<file path="config.mk">
export PLATFORM = asap7
export DESIGN_NAME = i2s_rx
export DESIGN_NICKNAME = d
export VERILOG_FILES = /design/src/rtl/i2s_rx.sv
export SDC_FILE = /design/constraint.sdc
export NUM_CORES = 1
export LEC_CHECK = 0
export CAP_MARGIN = 20
export CORE_ASPECT_RATIO = 0.5
export CORE_MARGIN = 0.5
export CORE_UTILIZATION = 50
export CORNER = TC
export CTS_CLUSTER_DIAMETER = 20
export CTS_CLUSTER_SIZE = 20
export DETAILED_ROUTE_END_ITERATION = 8
export DONT_BUFFER_PORTS = 1
export HOLD_SLACK_MARGIN = 15.0
export PLACE_DENSITY = 0.68
export SYNTH_ARGS = -nofsm -noshare
export SYNTH_HDL_FRONTEND = slang
export SYNTH_SLANG_ARGS = --single-unit
</file>
<file path="constraint.sdc">
# times in ps, capacitances in fF
create_clock -name MasterCLK -period 784 [get_ports MasterCLK]
set_input_delay 156.8 -clock MasterCLK [delete_from_list [all_inputs] [get_ports MasterCLK]]
set_output_delay 156.8 -clock MasterCLK [all_outputs]
set_load 2 [all_outputs]
</file>
<file path="src/rtl/i2s_rx.sv">
// Philips I2S receiver: synchronizes bit clock, WS and data into MasterCLK,
// assembles left/right words into stereo frames and buffers them.
// Ports: MasterCLK, Reset (sync, active-high); I2S_CLK/I2S_WS/I2S_DATA in;
// OutputData/OutputValid/OutputReady frame stream; Overflow (sticky),
// OverflowClear; Level = buffered frame count.
// Optional macro I2S_RX_FIFO_EN: 4-entry frame FIFO instead of 1 register.
module i2s_rx #(
  parameter int SAMPLE_WIDTH = 16,
  parameter int SYNC_STAGES  = 2
) (
  input  logic                      MasterCLK,
  input  logic                      Reset,
  input  logic                      I2S_CLK,
  input  logic                      I2S_WS,
  input  logic                      I2S_DATA,
  output logic [2*SAMPLE_WIDTH-1:0] OutputData,
  output logic                      OutputValid,
  input  logic                      OutputReady,
  output logic                      Overflow,
  input  logic                      OverflowClear,
  output logic [2:0]                Level
);

`ifdef I2S_RX_FIFO_EN
  localparam int DEPTH = 4;
`else
  localparam int DEPTH = 1;
`endif
  localparam int AW = (DEPTH > 1) ? $clog2(DEPTH) : 1;
  localparam int CW = $clog2(SAMPLE_WIDTH + 1);
  localparam int IW = $clog2(SAMPLE_WIDTH);
  localparam int FW = 2 * SAMPLE_WIDTH;

  typedef enum logic [1:0] {
    UNSYNC    = 2'd0,
    WAIT_LEFT = 2'd1,
    RUN       = 2'd2
  } state_t;

  state_t state, state_d;

  logic [SYNC_STAGES-1:0] sck_sync, ws_sync, sd_sync;
  logic sck_s, ws_s, sd_s, sck_d;
  logic strobe, ws_chg;
  logic have_prev, ws_prev;
  logic [CW-1:0] cnt;
  logic [IW-1:0] idx;
  logic [SAMPLE_WIDTH-1:0] sh, word_next, left_hold;
  logic [FW-1:0] frame_q;
  logic push_q;

  logic [FW-1:0] mem [DEPTH];
  logic [AW-1:0] wr_ptr, rd_ptr;
  logic [2:0] count;
  logic pop, full, wr, ovf;

  assign sck_s = sck_sync[SYNC_STAGES-1];
  assign ws_s  = ws_sync[SYNC_STAGES-1];
  assign sd_s  = sd_sync[SYNC_STAGES-1];

  assign strobe = sck_s & ~sck_d;
  // The very first strobe has no reference WS, so it cannot be a change.
  assign ws_chg = strobe & have_prev & (ws_s != ws_prev);

  // Bits land MSB-first at their final position, so short words end up
  // left-justified with zero LSBs and long words simply stop filling.
  always_comb begin
    word_next = sh;
    idx = IW'(SAMPLE_WIDTH - 1) - cnt[IW-1:0];
    if (cnt < CW'(SAMPLE_WIDTH))
      word_next[idx] = sd_s;
  end

  always_comb begin
    state_d = state;
    unique case (state)
      UNSYNC:    if (ws_chg) state_d = WAIT_LEFT;
      WAIT_LEFT: if (ws_chg && !ws_prev) state_d = RUN;
      RUN:       state_d = RUN;
      default:   state_d = UNSYNC;
    endcase
  end

  always_ff @(posedge MasterCLK) begin
    if (Reset) begin
      state     <= UNSYNC;
      sck_sync  <= '0;
      ws_sync   <= '0;
      sd_sync   <= '0;
      sck_d     <= 1'b0;
      have_prev <= 1'b0;
      ws_prev   <= 1'b0;
      cnt       <= '0;
      sh        <= '0;
      left_hold <= '0;
      frame_q   <= '0;
      push_q    <= 1'b0;
    end else begin
      state    <= state_d;
      sck_sync <= {sck_sync[SYNC_STAGES-2:0], I2S_CLK};
      ws_sync  <= {ws_sync[SYNC_STAGES-2:0], I2S_WS};
      sd_sync  <= {sd_sync[SYNC_STAGES-2:0], I2S_DATA};
      sck_d    <= sck_s;
      push_q   <= 1'b0;
      if (strobe) begin
        have_prev <= 1'b1;
        ws_prev   <= ws_s;
        if (ws_chg) begin
          // This strobe carried the LSB of the word for ws_prev.
          sh  <= '0;
          cnt <= '0;
          if (!ws_prev) begin
            left_hold <= word_next;
          end else if (state == RUN) begin
            frame_q <= {left_hold, word_next};
            push_q  <= 1'b1;
          end
        end else begin
          sh <= word_next;
          if (cnt < CW'(SAMPLE_WIDTH))
            cnt <= cnt + 1'b1;
        end
      end
    end
  end

  function automatic logic [AW-1:0] nxt(input logic [AW-1:0] p);
    return (p == AW'(DEPTH - 1)) ? '0 : p + 1'b1;
  endfunction

  assign pop  = OutputValid & OutputReady;
  assign full = (count == 3'(DEPTH));
  // A pop on a full buffer frees the slot the same-cycle push lands in.
  assign wr   = push_q & (~full | pop);
  assign ovf  = push_q & full & ~pop;

  always_ff @(posedge MasterCLK) begin
    if (Reset) begin
      for (int i = 0; i < DEPTH; i++)
        mem[i] <= '0;
      wr_ptr   <= '0;
      rd_ptr   <= '0;
      count    <= '0;
      Overflow <= 1'b0;
    end else begin
      if (wr) begin
        mem[wr_ptr] <= frame_q;
        wr_ptr      <= nxt(wr_ptr);
      end
      if (pop)
        rd_ptr <= nxt(rd_ptr);
      count <= count + 3'(wr) - 3'(pop);
      if (ovf)
        Overflow <= 1'b1;
      else if (OverflowClear)
        Overflow <= 1'b0;
    end
  end

  assign OutputValid = (count != 3'd0);
  assign OutputData  = OutputValid ? mem[rd_ptr] : '0;
  assign Level       = count;

endmodule
</file>
# Word-level counts from Yosys, hierarchy flattened

Memories as Yosys holds them, arrays and structs flattened.
Cells that the tools add are included.

Add/subtract/negate cells: 4
$lt $le $gt $ge: 3
Eq/ne operators: 6
Muxes and demuxes: 21
Bitwise gates (word level): 14
Reduce and logical (&&, ||, !) cells: 13

Operators with widths:

| operator                                            | number |
|---|---|
| 2-to-1 mux 32 bit                                   | 2 |
| 2-to-1 mux 16 bit                                   | 2 |
| OR reduction 32 bit                                 | 1 |
| bitwise mux 16 bit                                  | 1 |
| 2-to-1 mux 1 bit                                    | 10 |
| 2-to-1 mux 5 bit                                    | 2 |
| bitwise AND 1 bit                                   | 7 |
| inverter 1 bit                                      | 6 |
| one-hot mux 2 bit (3 select lines)                  | 1 |
| adder 5 x 1 -> 5 bit, second input constant         | 1 |
| < comparator 4 x 5 -> 1 bit, second input constant  | 1 |
| < comparator 5 bit, second input constant           | 1 |
| demux 1 bit (select 4 bit)                          | 1 |
| >= comparator 4 x 1 -> 1 bit, second input constant | 1 |
| 2-to-1 mux 2 bit                                    | 2 |
| != test 2 bit, second input constant                | 2 |
| AND reduction 2 bit                                 | 2 |
| AND reduction 4 bit                                 | 1 |
| nonzero test 2 bit                                  | 2 |
| OR reduction 4 bit                                  | 1 |
| subtractor 4 bit, first input constant              | 1 |
| adder 3 x 1 -> 3 bit                                | 1 |
| == test 3 x 1 -> 1 bit, second input constant       | 1 |
| AND reduction 3 bit                                 | 1 |
| other kinds (9)                                     | 10 |

Bits in registers: 85
Memory bits (writable): 32
Bits of input ports: 7
Output and inout bits: 37
Logic and storage cells: 76
Memories kept: 1

Memory list:

| name | words | width | read ports | clocked after Yosys merged registers in | wr ports | RTL line | text |
|---|---|---|---|---|---|---|---|
| mem  | 1     | 32    | 1          | 0                                       | 1        | 52       | `logic [FW-1:0] mem [DEPTH];` |

# Logic depth before layout (Yosys ltp)

Gate-level depths: netlist of the first run.

Depth in word-level cells: 9
Gate-level depth with buffers: 7
Depth with buffers taken out: 7

# Worst setup path before layout of the first run

No wires, ideal clock.

Path type: register -> output
Start: reg count[1] (netlist: Level[1])
End: out OutputData[0]
Arrival time: 192.6 ps
Data required time: 627.2 ps
Path slack: 434.6 ps
Cell stages (with the launch flop): 5
Path buffers: 2
Path through: DFFHQNx1 -> AND3x1 -> BUFx2 -> BUFx2 -> NOR2x1

Cells in the longest elaborated chain, start to end: 2

RTL lines:

| item                     | RTL line | text |
|---|---|---|
| start: declaration       | 54       | `logic [2:0] count;` |
| start signal: assignment | 152      | `count <= count + 3'(wr) - 3'(pop);` |
| nonzero test 3 bit       | 160      | `assign OutputValid = (count != 3'd0);` |
| 2-to-1 mux 32 bit        | 161      | `assign OutputData = OutputValid ? mem[rd_ptr] : '0;` |
| end: declaration         | 16       | `output logic [2*SAMPLE_WIDTH-1:0] OutputData,` |

No other way between the ends.

# Worst setup path after layout of the first run

Start: reg count[1] (netlist: Level[1])
End: out OutputData[27]

The elaborated chain is that of the path after synthesis.

==> summary.md, run 1 <==
| Metric | Value |
|---|---|
| Hold_buf cts | `0` |
| Final setup violation count | `0` |
| Ys Warns | `1` |
| Largest stage delay on the critical path | `75 ps` |
| Clock skew after layout | `5.586 ps` |
| Pre-antenna DRT Iters | `4` |
| Adder-cell share of the synthesized area | `0.2610%` |
| ANT cells | `0` |
| Arr. time, crit path | `341 ps` |
| Via-per-instance ratio | `7.307` |
| Flops & latches, synth | `approximately 120` |
| Effective utilization at floorplan | `51.41%` |
| Die Wd | `~19 um` |
| Most common cell in the synthesized netlist | `DFFHQNx1` |
| Final Cycle Share | `63.46%` |
| Syn_nets | `between 600 and 700` |
| Vias in the first global route | `between 4,000 and 5,000` |
| Max Clk Rate | `roughly 2 GHz` |
| WP data required | `627 ps` |
| Placed inst area | `76.43 um2` |
| Final hold vios | `0` |
| CP Launch Type | `flip-flop` |
| Routed vias | `between 4,000 and 5,000` |
| Total power | `450.8 uW` |
| Design Area, Final | `between 80 and 90 um2` |
| Total track usage | `8.858%` |
| Max cap viols | `0` |
| Sequential area share after synthesis | `43.63%` |
| Status | `complete, no violations` |
| Fin nets | `587` |
| Tmin final | `497.5 ps` |
| # rows | `32` |
| Synth area leaders | `DFFHQNx1 (44%), OA211x2 (7.6%), NOR2x1 (7.5%), NAND2x1 (6.8%), OA21x2 (4.3%)` |
| Detailed placer's ending HPWL | `roughly 840 um` |
| Worst VDD drop | `0.001580 V` |
| Final Non-Filler Cells | `655` |
| Dominant cell type by area after synthesis | `DFFHQNx1` |
| Synthesized area per cell | `0.1308 um2` |
| CP Capture Type | `output pin` |
| TritonCTS clock tree | `done` |
| Compound-Gate Fraction of Synth Area | `about a fifth` |
| CTS sink cnt | `117` |
| Antenna-violating nets left | `0` |
| Top-area cell type share of the netlist area | `between 40% and 50%` |
| CP max FO | `25` |
| Main combinational cell family by area after synthesis | `simple AND/OR/NAND/NOR gates` |
| LEAKAGE | `roughly 0.08 uW` |
| Slew margin rel. | `19.66%` |
| Largest net degree at the start of global routing | `77` |
| Final hold slack | `roughly 48 ps` |
| P&R area growth vs syn | `5.686%` |
| Setup_tns | `0 ps` |
| Routed wire length | `1275 um` |
| Post-CTS setup buffer count | `0` |
| Critical path class | `flip-flop to output pin` |
| Drt initial violations | `173` |
| Clk Latency, worst-skew pair | `83 ps` |
| Hold crit path type | `flip-flop to flip-flop` |
| Critical path, cell by cell | `AND3x1 > BUFx3 > NOR2x1` |
| Port bufs | `0` |
| Slew of the pin with the lowest slew margin | `~260 ps` |
| Post-CTS sizing | `0` |
| Syn Inst Count | `598` |
| Total grt overflow | `0` |
| DIE HEIGHT | `~10 um` |
| Xor/xnor share of the synthesized area | `0.8391%` |
| Placed cells | `624` |
| Share of layout cells above drive strength 1 | `29.95%` |
| H-tree levels | `4` |
| Clk root buf | `BUFx4` |
| PwrDens | `around 5500 mW/mm2` |
| RSZ-0062 raised after global routing | `false` |
| WL per Instance | `1.947 um` |
| Core Region | `around 150 um2` |
| Num CTS Buffers | `17` |
| CTS clk-pin slew, worst paths | `16 ps` |
| GPL Wtd Cong | `0.5399` |
| Final Max Tran Viols | `0` |
| Synth cell count leaders | `DFFHQNx1 (117), INVx1 (71), NOR2x1 (67)` |
| Worst-case clock buffer depth | `2` |
| Ys flop type | `DFFHQNx1` |
| Synthesized cell area | `around 78 um2` |
| Remaining DRCs | `0` |
| First-pass GRT wire length | `between 2000 and 2500 um` |
| Layout fillers | `752` |
| Ports | `44` |
| Async SR Flop Fraction | `0%` |
| Slowest cell on crit path | `DFFHQNx1` |
| Simple-gate share of the synthesized area | `26.57%` |
| Synth unique cells | `38` |
| Die area | `roughly 180 um2` |
-- state kept, by name (all words and copies together), names as in the netlist, 3 cells and up --
register   cells
sh            16
left_hold     16
cnt            5
frame_q       32
Level          3
mem           32
-- metal layers --
metal  up-vias  routed length, um  GRT usage, %  part of all wire [%]
M1        1933                  -             -                     -
M2        2587                623         24.37                    49
M3         230                526         14.28                    41
M4          36                 98         2.499                   7.7
M5           0                 26         2.684                   2.0
M6           0                  0             0                     0
M7           -                  0             0                     0
-- through the flow --
step | utilization, % | worst slack, ps
after detailed placement | 50.25 | 373.2
final | 54.33 | 286.5
after CTS | 54.33 | 283.1
after floorplan | - | 434.6
after global routing | 54.33 | 269.0
after global placement | 50.25 | 378.1
-- worst max-delay path: cells and delay by family (launching register included) --
family	cells	cell delay [ps]
simple gates	2	107
flops	1	75
buf+inv	1	67
-- worst paths after layout --
kind | slack, ps | to | from | cells past startpoint
setup / recovery | 286 | OutputData[27] | Level[1]$_SDFF_PP0_ | 3
hold / removal | 48 | sck_sync[1]$_SDFF_PP0_ | sck_sync[0]$_SDFF_PP0_ | 1
setup reg to reg | 444 | mem[0][30]$_SDFFCE_PN0P_ | Level[1]$_SDFF_PP0_ | 5
hold reg to reg | 48 | sck_sync[1]$_SDFF_PP0_ | sck_sync[0]$_SDFF_PP0_ | 1
-- kinds of logic (layout without fill, tap and decap cells) --
family                     after synthesis  after routing
AOI/OAI and AO/OA                      133            133
xor gates and xnor gates                 4              4
buffers and inverters                  114            107
adders and majority gates                1              1
and+or+nand+nor                        229            229
DFF                                    117            117
-- power breakdown --
group / total, uW / leakage (uW) / switching, uW / internal (uW)
logic: 38.4 / 0.0464 / 25.9 / 12.4
registers: 184 / 0.0256 / 3.19 / 181
clock network: 228 / 0.00892 / 83.7 / 145
total: 451 / 0.0810 / 113 / 338
-- final cells by class --
type,instances,area (um2),area share [%]
Multi-Input combinational cell,367,36.92,44.67
Sequential cell,117,34.12,41.28
Clock buffer,22,5.088,6.157
Inverter,73,3.266,3.952
Tap cell,64,1.866,2.258
Clock inverter,9,1.123,1.359
Timing Repair Buffer,3,0.2624,0.3176
-- cell usage in the layout, fill, tap and decap left out, drive strengths merged --
master and count:
NOR2 68, AND2 38, AO22 1, BUF 25
INV 81, AOI21 12, AOI211 2, XNOR2 2
OA21 33, AND3 16, AO21 14, AND5 3
OAI22 16, OR5 3, AOI22 2, XOR2 2
AO32 2, OA211 51, OR3 13, FA 1
CKINVDC 1, NAND2 62, AND4 6, NAND3 1
OR4 8, OR2 11, DFFHQN 117
(Power assumes the default switching activity.)
==> run 2, diff against run 1 <==
--- a/config.mk
+++ b/config.mk
@@ -15,7 +15,7 @@
 export DETAILED_ROUTE_END_ITERATION = 8
 export DONT_BUFFER_PORTS = 1
 export HOLD_SLACK_MARGIN = 15.0
-export PLACE_DENSITY = 0.68
+export PLACE_DENSITY = 0.7
 export SYNTH_ARGS = -nofsm -noshare
 export SYNTH_HDL_FRONTEND = slang
 export SYNTH_SLANG_ARGS = --single-unit
==> constraint.sdc (replaced) <==
# times in ps, capacitances in fF
create_clock -name MasterCLK -period 450 [get_ports MasterCLK]
set_input_delay 90 -clock MasterCLK [delete_from_list [all_inputs] [get_ports MasterCLK]]
set_output_delay 90 -clock MasterCLK [all_outputs]
set_load 2 [all_outputs]
==> summary.md, run 2 (same netlist as run 1, synthesis figures left out) <==
| Metric | Value |
|---|---|
| Status | `complete, no violations` |
| Port bufs | `0 (unchanged)` |
| Remaining DRCs | `0 (unchanged)` |
| Effective utilization at floorplan | `51.41% (unchanged)` |
| Final Non-Filler Cells | `665 (+1.5%)` |
| Total power | `746.0 uW (+65%)` |
| CP max FO | `25 (unchanged)` |
| GPL Wtd Cong | `0.5502 (+1.9%)` |
| FF-to-FF setup slack | `132 ps (-313 ps)` |
| Leading cell type in the layout, fill and taps excluded | `DFFHQNx1` |
| Tmin final | `407.0 ps` |
| Largest registers | `frame_q (32), mem (32)` |
| Clk Latency, worst-skew pair | `84 ps (about the same)` |
| Worst VDD drop | `0.002981 V (+89%)` |
| GR Layer Usage M3 | `14.90% (+0.63 points)` |
| Num CTS Buffers | `17 (unchanged)` |
| Area of the multi-input gates | `36.92 um2 (unchanged)` |
| Register Area | `34.12 um2 (unchanged)` |
| Drt initial violations | `176 (+1.7%)` |
| RSZ-0062 raised after global routing | `false` |
| Routed wire length | `1282 um (+0.55%)` |
| Setup_tns | `0 ps (unchanged)` |
| Total grt overflow | `0 (unchanged)` |
| Worst-case clock buffer depth | `2 (unchanged)` |
| Max cap viols | `0 (unchanged)` |
| H-tree levels | `4 (unchanged)` |
| FF-to-FF End | `mem[0][18]$_SDFFCE_PN0P_` |
| Final hold slack | `24.91 ps (-23.40 ps)` |
| Clock skew after layout | `6.018 ps (+0.4310 ps)` |
| Final Cycle Share | `between 90% and 100%` |
| Critical path class | `flip-flop to output pin` |
| Die Wd | `18.69 um (unchanged)` |
| Core Region | `152.1 um2 (unchanged)` |
| Pre-antenna DRT Iters | `4 (unchanged)` |
| Worst Setup SP | `Level[1]$_SDFF_PP0_` |
| Slowest cell on crit path | `DFFHQNx1` |
| CTS clk-pin slew, worst paths | `16 ps (about the same)` |
| M2 Use GR | `23.58% (-0.79 points)` |
| Largest net degree at the start of global routing | `41 (-47%)` |
| Busiest layer in global routing | `M2` |
| DIE HEIGHT | `9.843 um (unchanged)` |
| P&R area growth vs syn | `6.376%` |
| Detailed placer's ending HPWL | `853.6 um (+1.1%)` |
| Largest stage delay on the critical path | `75 ps (about the same)` |
| Antenna-violating nets left | `0 (unchanged)` |
| CTS sink cnt | `117 (unchanged)` |
| ANT cells | `0 (unchanged)` |
| WP data required | `360 ps (-267 ps)` |
| Final setup violation count | `0 (unchanged)` |
| Slew margin rel. | `34.19% (+15 points)` |
| LEAKAGE | `0.08074 uW (-0.26%)` |
| Post-CTS sizing | `0 (unchanged)` |
| Most frequent cells in the layout | `DFFHQNx1 (117), INVx1 (70), NOR2x1 (67)` |
| WL per Instance | `1.928 um (-0.96%)` |
| Die area | `183.9 um2 (unchanged)` |
| TritonCTS clock tree | `done` |
| Reg2Reg Depth | `6 (+1)` |
| Clk root buf | `BUFx4` |
| Last element of the critical path | `OutputData[24]` |
| Share of layout cells above drive strength 1 | `31.11% (+1.2 points)` |
| Via-per-instance ratio | `7.217 (-1.2%)` |
| Util after Layout | `54.69% (+0.35 points)` |
| Critical path, cell by cell | `AND3x1 > BUFx6f > NOR2x1` |
| # rows | `32 (unchanged)` |
| Final hold vios | `0 (unchanged)` |
| PwrDens | `8969 mW/mm2 (+64%)` |
| Reg-to-Reg Start | `Level[1]$_SDFF_PP0_` |
| Slew of the pin with the lowest slew margin | `210.6 ps (-46.50 ps)` |
| CP Launch Type | `flip-flop` |
| CP Capture Type | `output pin` |
| Arr. time, crit path | `317 ps (-24 ps)` |
| First-pass GRT wire length | `2063 um (+0.34%)` |
| Vias in the first global route | `4,217 (-0.21%)` |
| Ports | `44 (unchanged)` |
| Total track usage | `8.921% (+0.064 points)` |
| Layout fillers | `749 (-0.40%)` |
| Hold crit path type | `primary input to flip-flop` |
| Fin nets | `596 (+1.5%)` |
| Routed vias | `4,799 (+0.27%)` |
| Placed cells | `626 (+0.32%)` |
| Final Max Tran Viols | `0 (unchanged)` |
| GR Layer Usage M4 | `3.491% (+0.99 points)` |
| Max Clk Rate | `2.457 GHz` |
-- run 2: changes by cell type in the layout (fill, tap and decap cells not counted), sizes merged --
cell / delta
BUF: +6
CKINVDC: +2
INV: +2
-- run 2: cell type report --
type	instances	area share, %
clock buffer	19	4.715
clock inverter	13	2.436
inverter	73	3.926
multi-input combinational	367	44.38
sequential	117	41.02
tap	64	2.244
timing repair buffer	12	1.280
-- run 2: worst min-delay path by stage --
stage | start | end | slack (ps) | cells past startpoint
after floorplan | sck_sync[0]$_SDFF_PP0_ | sck_sync[1]$_SDFF_PP0_ | 49 | 1
after global placement | sck_sync[0]$_SDFF_PP0_ | sck_sync[1]$_SDFF_PP0_ | 48 | 1
after detailed placement | sd_sync[0]$_SDFF_PP0_ | sd_sync[1]$_SDFF_PP0_ | 48 | 1
after CTS | Reset | left_hold[0]$_SDFFE_PP0P_ | 15 | 2
after global routing | I2S_DATA | sd_sync[0]$_SDFF_PP0_ | 21 | 2
final | I2S_CLK | sck_sync[0]$_SDFF_PP0_ | 25 | 2
-- run 2: through the flow --
stage	setup WS (ps)	area, um2
after floorplan	167.4	78.19
after global placement	135.9	76.72
after CTS	40.04	83.03
after detailed placement	131.9	76.72
final	42.97	83.18
after global routing	28.74	83.18
-- run 2: critical path: cells and delay by family (launching register included) --
kind,cells,cell delay [ps]
simple gates,2,101
flops,1,75
buf+inv,1,47
-- run 2: power breakdown --
group	internal [uW]	switching, uW
registers	315	5.73
logic	24.3	47.0
clock network	200	154
-- run 2: what timing repair did --
action	in CTS	in global routing
endpoints found under the hold margin	18	2
setup buffers	0	0
hold buffers	5	2
-- run 2: layer usage --
layer | share of wire (%) | routed length [um]
M2 | 46 | 594
M3 | 42 | 541
M4 | 9.5 | 122
M5 | 1.9 | 24
M6 | 0 | 0
M7 | 0 | 0
==> run 3, diff against run 2 <==
--- a/config.mk
+++ b/config.mk
@@ -6,16 +6,18 @@
 export NUM_CORES = 1
 export LEC_CHECK = 0
 export CAP_MARGIN = 20
+export CELL_PAD_IN_SITES_DETAIL_PLACEMENT = 1
+export CELL_PAD_IN_SITES_GLOBAL_PLACEMENT = 1
 export CORE_ASPECT_RATIO = 0.5
 export CORE_MARGIN = 0.5
-export CORE_UTILIZATION = 50
+export CORE_UTILIZATION = 46
 export CORNER = TC
 export CTS_CLUSTER_DIAMETER = 20
 export CTS_CLUSTER_SIZE = 20
 export DETAILED_ROUTE_END_ITERATION = 8
 export DONT_BUFFER_PORTS = 1
 export HOLD_SLACK_MARGIN = 15.0
-export PLACE_DENSITY = 0.7
+export PLACE_DENSITY_LB_ADDON = 0.1
 export SYNTH_ARGS = -nofsm -noshare
 export SYNTH_HDL_FRONTEND = slang
 export SYNTH_SLANG_ARGS = --single-unit
==> summary.md, run 3 (same netlist as run 1, synthesis figures left out) <==
| Metric | Value |
|---|---|
| Status | `complete, no violations` |
| Hold_buf cts | `5 (unchanged)` |
| LEAKAGE | `0.08130 uW (+0.69%)` |
| CTS sink cnt | `117 (unchanged)` |
| H-tree levels | `4 (unchanged)` |
| Worst VDD drop | `0.002691 V (-9.7%)` |
| Post-CTS sizing | `0 (unchanged)` |
| Pre-antenna DRT Iters | `4 (unchanged)` |
| M3 routed WL | `582 um (+7.6%)` |
| Total grt overflow | `0 (unchanged)` |
| Fin nets | `593 (-0.50%)` |
| CP Capture Type | `output pin` |
| Delay-heaviest family, CP | `flip-flops` |
| Clk root buf | `BUFx4` |
| WL per Instance | `2.119 um (+9.9%)` |
| Num CTS Buffers | `17 (unchanged)` |
| Arr. time, crit path | `281 ps (-36 ps)` |
| WP data required | `360 ps (about the same)` |
| Ports | `44 (unchanged)` |
| Reg-to-Reg Start | `ws_prev$_SDFFE_PP0P_` |
| Tmin final | `370.9 ps (-36.14 ps)` |
| Buf/Inv on CP | `1 (unchanged)` |
| Detailed placer's ending HPWL | `921.6 um (+8.0%)` |
| CP max FO | `21 (-16%)` |
| Worst Setup SP | `Level[1]$_SDFF_PP0_` |
| Antenna-violating nets left | `0 (unchanged)` |
| Clk Latency, worst-skew pair | `83 ps (-2 ps)` |
| CP Launch Type | `flip-flop` |
| Largest stage delay on the critical path | `76 ps (about the same)` |
| Slowest cell on crit path | `DFFHQNx1` |
| Effective utilization at floorplan | `47.80% (-3.6 points)` |
| Layout fillers | `1,047 (+40%)` |
| RSZ-0062 raised after global routing | `false` |
| Total track usage | `9.157% (+0.24 points)` |
| Drt initial violations | `149 (-15%)` |
| Post-CTS setup buffer count | `0 (unchanged)` |
| Final Max Tran Viols | `0 (unchanged)` |
| Routed vias | `4,731 (-1.4%)` |
| GPL Wtd Cong | `0.5585 (+1.5%)` |
| Critical path class | `flip-flop to output pin` |
| Max cap viols | `0 (unchanged)` |
| DIE HEIGHT | `10.22 um (+3.8%)` |
| Via-per-instance ratio | `7.147 (-0.97%)` |
| Slew margin rel. | `18.99% (-15 points)` |
| PwrDens | `9401 mW/mm2 (+4.8%)` |
| TritonCTS clock tree | `done` |
| Max Clk Rate | `2.696 GHz (+9.7%)` |
| Critical path, cell by cell | `AND3x1 > BUFx3 > NOR2x1` |
| Vias in the first global route | `4,448 (+5.5%)` |
| ANT cells | `0 (unchanged)` |
| Final Cycle Share | `82.42% (-8.0 points)` |
| Hold crit path type | `primary input to flip-flop` |
| Remaining DRCs | `0 (unchanged)` |
| Die Wd | `19.44 um (+4.0%)` |
| Final hold vios | `0 (unchanged)` |
| First-pass GRT wire length | `2256 um (+9.4%)` |
| Routed length on M2 | `720 um (+21%)` |
| Core Region | `163.6 um2 (+7.6%)` |
| Leading cell type in the layout, fill and taps excluded | `DFFHQNx1` |
| P&R area growth vs syn | `5.836%` |
| Port bufs | `0 (unchanged)` |
| Die area | `198.6 um2 (+8.0%)` |
| Final setup violation count | `0 (unchanged)` |
| Largest registers | `frame_q (32), mem (32)` |
| Worst-case clock buffer depth | `2 (unchanged)` |
| Slew of the pin with the lowest slew margin | `259.2 ps (+48.65 ps)` |
| Hold path start | `Reset` |
| Share of layout cells above drive strength 1 | `30.54% (-0.58 points)` |
| # rows | `33 (+3.1%)` |
| Largest net degree at the start of global routing | `86 (+110%)` |
| CTS clk-pin slew, worst paths | `14 ps (-3 ps)` |
| M4 WL | `76 um (-38%)` |
| Most frequent cells in the layout | `DFFHQNx1 (117), INVx1 (70), NOR2x1 (67)` |
| Total power | `778.0 uW (+4.3%)` |
| Routed wire length | `1403 um (+9.4%)` |
| Clock skew after layout | `5.304 ps (-0.7134 ps)` |
| Setup_tns | `0 ps (unchanged)` |
run 3: cell types whose count changed in the layout (fill, tap and decap cells not counted):
cell,change
INVx5,-4
CKINVDCx6p67,-3
INVx6,-3
BUFx10,+2
BUFx24,+2
BUFx4f,+1
BUFx6f,-1
INVx3,+1
run 3: routing by layer:
metal / vias up / part of all wire, % / global-route usage (%)
M4: 27 / 5.4 / 2.683
M3: 174 / 41 / 16.00
M5: 0 / 1.7 / 2.329
M6: 0 / 0 / 0
M7: - / 0 / 0
M2: 2584 / 51 / 23.78
M1: 1946 / - / -
run 3: cell type report:
| cell class | count | area (um2) | area share, % |
|---|---|---|---|
| multi-input combinational | 367 | 36.92 | 44.61 |
| inverter | 73 | 3.266 | 3.946 |
| clock buffer | 26 | 5.468 | 6.607 |
| clock inverter | 4 | 0.2916 | 0.3524 |
| tap | 66 | 1.925 | 2.326 |
| timing repair buffer | 9 | 0.7727 | 0.9338 |
| sequential | 117 | 34.12 | 41.23 |
run 3: path summary, 6_finish.rpt:
check | to | slack, ps | cells after the start
worst max register to register | sh[14]$_SDFFE_PP0P_ | 129 | 4
worst min-delay path | cnt[3]$_SDFFE_PP0P_ | 19 | 2
worst max-delay path | OutputData[23] | 79 | 3
worst min register to register | sd_sync[1]$_SDFF_PP0_ | 46 | 1
run 3: report_power, final:
part / switching (uW) / internal [uW]
registers: 5.86 / 316
clock network: 129 / 255
logic: 47.7 / 24.1
run 3: stage by stage:
stage	utilization [%]	hold WS, ps	cells	area [um2]	setup WS (ps)
detailed placement	46.84	48.97	627	76.63	131.5
finish	50.59	18.89	662	82.76	79.11
global placement	46.84	48.57	627	76.63	136.9
floorplan	-	48.86	598	78.19	167.4
global route	50.59	15.65	662	82.76	67.88
CTS	50.59	15.86	662	82.76	77.94
